==> config.mk <==
export PLATFORM = ihp-sg13g2
export DESIGN_NAME = multicycle_ctrl
export DESIGN_NICKNAME = d
export VERILOG_FILES = /design/src/rtl/multicycle_ctrl.sv
export SDC_FILE = /design/constraint.sdc
export NUM_CORES = 1
export LEC_CHECK = 0
export ABC_CLOCK_PERIOD_IN_PS = 2900
export BUFFER_PORTS_ARGS = -buffer_cell sg13g2_buf_2
export CORE_AREA = 17 17 107 110
export CTS_CLUSTER_SIZE = 8
export DETAILED_ROUTE_END_ITERATION = 10
export DIE_AREA = 0 0 124 127
export PLACE_DENSITY_LB_ADDON = 0.05
export RECOVER_POWER = 100
export SYNTH_ARGS = -nofsm -noshare
export SYNTH_HDL_FRONTEND = slang
export SYNTH_SLANG_ARGS = --single-unit
==> constraint.sdc <==
create_clock -name clk -period 2.9 [get_ports clk]
set_input_delay 0.435 -clock clk [delete_from_list [all_inputs] [get_ports clk]]
set_output_delay 0.435 -clock clk [all_outputs]
set_load 0.01 [all_outputs]
==> src/rtl/multicycle_ctrl.sv <==
// multicycle_ctrl: main sequencer for the multicycle processor datapath.
// Walks FETCH/DECODE/EXECUTE/WRITEBACK states, latches the condition result
// once per instruction and gates every architectural write with it.
// Supports memory wait states and counts retired instructions.
//
// Ports:
//   clk, reset        rising-edge clock, asynchronous active-low reset
//   Op, Funct, Rd     instruction fields [27:26], [25:20], destination reg
//   CondEx            condition-check result from the flag logic
//   MemReady          memory completes the access this cycle
//   IRWrite, AdrSrc, ALUSrcA, ALUSrcB, ResultSrc, ALUControl   datapath controls
//   PCWrite, RegWrite, MemWrite, FlagWrite                     gated write enables
//   Undef             pulse while decoding an undefined Op
//   State             current state code
//   InstrCount        retired-instruction counter (wraps)
module multicycle_ctrl #(
  parameter int unsigned CNT_W      = 32,
  parameter bit          FETCH_WAIT = 1'b1
) (
  input  logic             clk,
  input  logic             reset,
  input  logic [1:0]       Op,
  input  logic [5:0]       Funct,
  input  logic [3:0]       Rd,
  input  logic             CondEx,
  input  logic             MemReady,
  output logic             IRWrite,
  output logic             AdrSrc,
  output logic [1:0]       ALUSrcA,
  output logic [1:0]       ALUSrcB,
  output logic [1:0]       ResultSrc,
  output logic [1:0]       ALUControl,
  output logic             PCWrite,
  output logic             RegWrite,
  output logic             MemWrite,
  output logic [1:0]       FlagWrite,
  output logic             Undef,
  output logic [3:0]       State,
  output logic [CNT_W-1:0] InstrCount
);

  typedef enum logic [3:0] {
    S_FETCH  = 4'd0,
    S_DECODE = 4'd1,
    S_MEMADR = 4'd2,
    S_MEMRD  = 4'd3,
    S_MEMWB  = 4'd4,
    S_MEMWR  = 4'd5,
    S_EXECR  = 4'd6,
    S_EXECI  = 4'd7,
    S_ALUWB  = 4'd8,
    S_BRANCH = 4'd9
  } state_t;

  state_t           r_state;
  state_t           w_next;
  logic             r_cond;
  logic [CNT_W-1:0] r_cnt;
  logic             w_retire;
  logic             w_fetch_go;

  logic       w_irw, w_adr, w_aluop, w_nextpc, w_regw, w_memw, w_branch, w_undef;
  logic [1:0] w_sa, w_sb, w_rs;
  logic [1:0] w_alu_dec;
  logic       w_alu_known;
  logic [1:0] w_aluc;
  logic [1:0] w_flagw;
  logic       w_pcs;

  assign w_fetch_go = FETCH_WAIT ? MemReady : 1'b1;

  // Next state and retirement detection
  always_comb begin
    w_next   = S_FETCH;
    w_retire = 1'b0;
    case (r_state)
      S_FETCH:  w_next = w_fetch_go ? S_DECODE : S_FETCH;
      S_DECODE: begin
        case (Op)
          2'b00:   w_next = Funct[5] ? S_EXECI : S_EXECR;
          2'b01:   w_next = S_MEMADR;
          2'b10:   w_next = S_BRANCH;
          default: w_next = S_FETCH;
        endcase
      end
      S_MEMADR: w_next = Funct[0] ? S_MEMRD : S_MEMWR;
      S_MEMRD:  w_next = MemReady ? S_MEMWB : S_MEMRD;
      S_MEMWB:  w_retire = 1'b1;
      S_MEMWR: begin
        w_next   = MemReady ? S_FETCH : S_MEMWR;
        w_retire = MemReady;
      end
      S_EXECR,
      S_EXECI:  w_next = S_ALUWB;
      S_ALUWB:  w_retire = 1'b1;
      S_BRANCH: w_retire = 1'b1;
      default:  w_next = S_FETCH;
    endcase
  end

  always_ff @(posedge clk or negedge reset) begin
    if (!reset) begin
      r_state <= S_FETCH;
      r_cond  <= 1'b0;
      r_cnt   <= '0;
    end else begin
      r_state <= w_next;
      if (r_state == S_DECODE) r_cond <= CondEx;
      if (w_retire) r_cnt <= r_cnt + CNT_W'(1);
    end
  end

  // Raw per-state decodes before condition gating
  always_comb begin
    w_irw    = 1'b0;
    w_adr    = 1'b0;
    w_sa     = 2'b00;
    w_sb     = 2'b00;
    w_rs     = 2'b00;
    w_aluop  = 1'b0;
    w_nextpc = 1'b0;
    w_regw   = 1'b0;
    w_memw   = 1'b0;
    w_branch = 1'b0;
    w_undef  = 1'b0;
    case (r_state)
      S_FETCH: begin
        w_sa     = 2'b01;
        w_sb     = 2'b10;
        w_rs     = 2'b10;
        w_irw    = w_fetch_go;
        w_nextpc = w_fetch_go;
      end
      S_DECODE: begin
        w_sa    = 2'b01;
        w_sb    = 2'b10;
        w_rs    = 2'b10;
        w_undef = (Op == 2'b11);
      end
      S_MEMADR: w_sb = 2'b01;
      S_MEMRD:  w_adr = 1'b1;
      S_MEMWB: begin
        w_rs   = 2'b01;
        w_regw = 1'b1;
      end
      S_MEMWR: begin
        w_adr  = 1'b1;
        w_memw = 1'b1;
      end
      S_EXECR: w_aluop = 1'b1;
      S_EXECI: begin
        w_sb    = 2'b01;
        w_aluop = 1'b1;
      end
      S_ALUWB: w_regw = 1'b1;
      S_BRANCH: begin
        w_sb     = 2'b01;
        w_rs     = 2'b10;
        w_branch = 1'b1;
      end
      default: ;
    endcase
  end

  // ALU decode; unrecognised function codes fall back to ADD without flags
  always_comb begin
    w_alu_dec   = 2'b00;
    w_alu_known = 1'b1;
    case (Funct[4:1])
      4'b0100: w_alu_dec = 2'b00;
      4'b0010: w_alu_dec = 2'b01;
      4'b0000: w_alu_dec = 2'b10;
      4'b1100: w_alu_dec = 2'b11;
      default: w_alu_known = 1'b0;
    endcase
  end

  assign w_aluc  = w_aluop ? w_alu_dec : 2'b00;
  assign w_flagw = (w_aluop && w_alu_known) ?
                   {Funct[0], Funct[0] & ~w_alu_dec[1]} : 2'b00;
  assign w_pcs   = w_branch | (w_regw & (Rd == 4'd15));

  // Reset masks every enable so nothing is written while reset is held
  assign IRWrite    = w_irw & reset;
  assign AdrSrc     = w_adr;
  assign ALUSrcA    = w_sa;
  assign ALUSrcB    = w_sb;
  assign ResultSrc  = w_rs;
  assign ALUControl = w_aluc;
  assign PCWrite    = (w_nextpc | (w_pcs & r_cond)) & reset;
  assign RegWrite   = w_regw & r_cond & reset;
  assign MemWrite   = w_memw & r_cond & reset;
  assign FlagWrite  = w_flagw & {2{r_cond & reset}};
  assign Undef      = w_undef & reset;
  assign State      = r_state;
  assign InstrCount = r_cnt;

endmodule

==> results.py <==
metrics = {
    "worst_setup_path": {
        "max_stage_delay_ns": 0.24,
        "cp_top_family": "simple AND/OR/NAND/NOR gates",
        "worstSetupPathType": "flip-flop to primary output",
        "crit_chain": "buf_1, nor2b_1, nor2_1, nor4_1, nand4_1, nand2_1, buf_1",
        "crit_path_frequent_cell": "buf_1",
        "cp_data_arrival_time_ns": 1.51,
        "required_ns": 2.47,
        "end_kind": "primary output",
        "worst-path-buf-inv": 2,
        "cp-start-kind": "flip-flop",
        "crit_slowest_cell": "nor2b_1",
        "cp_max_fo": 6,
    },
    "run": {
        "cap_violations": 0,
    },
    "routing": {
        "drtIter0Drc": 77,
        "route.detailed.drc": 0,
        "drt-metal2-wl_um": 3590,
        "vias": 1566,
        "dr_wl_metal3_um": 3150,
        "firstDrtPassIters": 5,
        "route.metal4.wl_um": 4,
        "routedWlPerCell_um": 24.1,
        "ant_nets": 0,
        "drt_wl_total_um": 6740,
        "via_per_inst": 5.59,
    },
    "place": {
        "place_inst": 268,
        "io_buffers": 66,
        "gp_congestion": 0.554,
        "dp_hpwl_um": 5330,
    },
    "sta": {
        "tightest_slew_ns": 0.416,
        "max_freq_mhz": 515,
        "drv_fanout": 0,
        "finalMaxSlewViolations": 0,
        "setup_viol": 0,
        "post-route-min-period_ns": 1.94,
        "finClkSkew_ns": 0.00482,
        "relSlewSlack_pct": 83.4,
        "hold_violations": 0,
        "fin_crit_sh_pct": 67.0,
        "tns_ns": 0,
        "rsz0062_at_grt": "no",
    },
    "synthesis": {
        "netlist.area_leader.share_pct": 51.0,
        "yosys.area.top_type": "dfrbpq_1",
        "ys_ff_latch": 37,
        "netlist_area_um2": 3550,
        "synth_area_leaders": "dfrbpq_1, xnor2_1, xor2_1",
        "syn_avg_cell_area_um2": 17.8,
        "seq_area_frac_synth_pct": 51.0,
        "syn_inst": 199,
        "yosysWarnings": 1,
        "synthDistinctLibCells": 29,
        "syn_nets": 215,
        "yosys_most_used_dff": "dfrbpq_1",
    },
    "die": {
        "fp-row-count": 24,
        "io_pins": 68,
        "dieWidth_um": 124,
        "n_tap_cell": 0,
        "coreArea_um2": 8100,
        "die_area_um2": 15700,
        "initial_core_util_pct": 43.8,
        "die_h_um": 127,
    },
    "power": {
        "max-vdd-ir-drop_v": 0.00341,
        "p_per_area_nw_per_um2": 335,
        "p_leak_nw": 262,
        "p_total_mw": 1.38,
    },
    "global_route": {
        "track_usage_pct": 6.34,
        "grt_pass1_vias": 1704,
        "antenna_found_initial": 0,
        "grt_pass1_wl_um": 11000,
        "overflow": 0,
        "grt_max_degree": 9,
    },
    "clocking": {
        "root_buffer": "buf_4",
        "cts_made_buffers": 9,
        "cts_hold_buf": 0,
        "clock_latency_ns": 0.23,
        "clock_sinks": 37,
        "cts_resized": 0,
        "postCtsSetupBuffers": 0,
        "clockBufferDepth": 2,
        "cts_tree": "done",
        "clkTransAtPathRegs_ns": 0.04,
        "cts.htree.levels": 3,
    },
    "min_path": {
        "min_path_type": "flip-flop to flip-flop",
    },
    "final_layout": {
        "layout.cells.non_filler": 280,
        "fill_cells": 490,
        "layout-area-overhead-vs-synth_pct": 16.0,
        "drive_gt1_share_pct": 8.21,
        "diodes": 0,
        "layout.nets": 295,
    },
    "status": {
        "outcome": "finished clean",
    },
}
## layout by cell type (no fill, tap or decap), types with 7 or more instances in the layout
master    instances
nor3_1           11
buf_1            65
nor2_1           12
nand3_1          17
nand4_1           7
buf_4             9
nor4_1            7
o21ai_1           7
buf_2            14
nand2_1          17
xor2_1           12
xnor2_1          21
inv_1            11
dfrbpq_1         37
## per-stage QoR
| step | util, % | setup WS, ns | cell area (um^2) | hold WS (ns) |
|---|---|---|---|---|
| after floorplan | - | 1.49 | 3550 | 0.281 |
| after detailed placement | 51.1 | 1.26 | 4140 | 0.268 |
| final | 50.9 | 0.958 | 4120 | 0.273 |
| after global placement | 51.1 | 1.29 | 4140 | 0.266 |
| after CTS | 53.0 | 1.05 | 4290 | 0.279 |
| after global routing | 50.9 | 0.810 | 4120 | 0.302 |
## where the power goes
group | internal (mW) | switching [mW]
combinational | 0.134 | 0.197
sequential | 0.772 | 0.0467
clock | 0.117 | 0.116
## worst paths after layout
kind / startpoint / end / slack [ns] / cells past startpoint
hold / removal: InstrCount[31]$_DFFE_PN0P_ / InstrCount[31]$_DFFE_PN0P_ / 0.27 / 1
setup / recovery: State[2]$_DFF_PN0_ / PCWrite / 0.96 / 7
hold reg to reg: InstrCount[31]$_DFFE_PN0P_ / InstrCount[31]$_DFFE_PN0P_ / 0.27 / 1
min in group asynchronous: reset / r_cond$_DFFE_PN0P_ / 0.52 / 1
max in group asynchronous: reset / InstrCount[18]$_DFFE_PN0P_ / 1.84 / 3
setup reg to reg: State[2]$_DFF_PN0_ / InstrCount[19]$_DFFE_PN0P_ / 1.04 / 7
## logic make-up (layout without fill, tap and decap cells)
kind of cell / Yosys count / count (layout) / synth area share (%)
flops: 37 / 37 / 51.0
mux: 1 / 1 / 0.511
xor+xnor: 33 / 33 / 13.5
simple gates: 95 / 95 / 26.8
compound gates: 14 / 14 / 3.88
buf+inv: 18 / 99 / 4.09
other cells: 1 / 1 / 0.204
## flip-flops by register name, summed over array words and instances, names as in the netlist
signal,flops
InstrCount,32
State,4
r_cond,1
## final cells by class
cell class | instances | area (um^2) | area share, %
Sequential cell | 37 | 1810 | 44.0
Multi-Input combinational cell | 143 | 1510 | 36.7
Timing Repair Buffer | 79 | 599 | 14.5
Clock buffer | 9 | 131 | 3.17
Inverter | 8 | 43.5 | 1.06
Clock inverter | 3 | 16.3 | 0.396
Tie cell | 1 | 7.26 | 0.176
## routing by layer
metal | global-route usage, % | part of all wire, % | up-vias
Metal3 | 9.96 | 47 | 2
Metal1 | - | - | 869
Metal2 | 16.3 | 53 | 695
Metal5 | 0 | 0 | -
Metal4 | 0 | 0.059 | 0
## Yosys cell counts (3+ instances only)
master,n
nor4_2,6
nor2_1,12
a22oi_1,3
buf_1,5
nand2_1,17
inv_1,8
o21ai_1,7
nor2b_1,4
a21oi_1,3
nand2b_1,3
nand4_1,7
and2_1,5
xor2_1,12
nor3_1,11
dfrbpq_1,37
and4_1,5
buf_2,3
nand3_1,17
xnor2_1,21
and3_1,4
(Power assumes the default switching activity.)
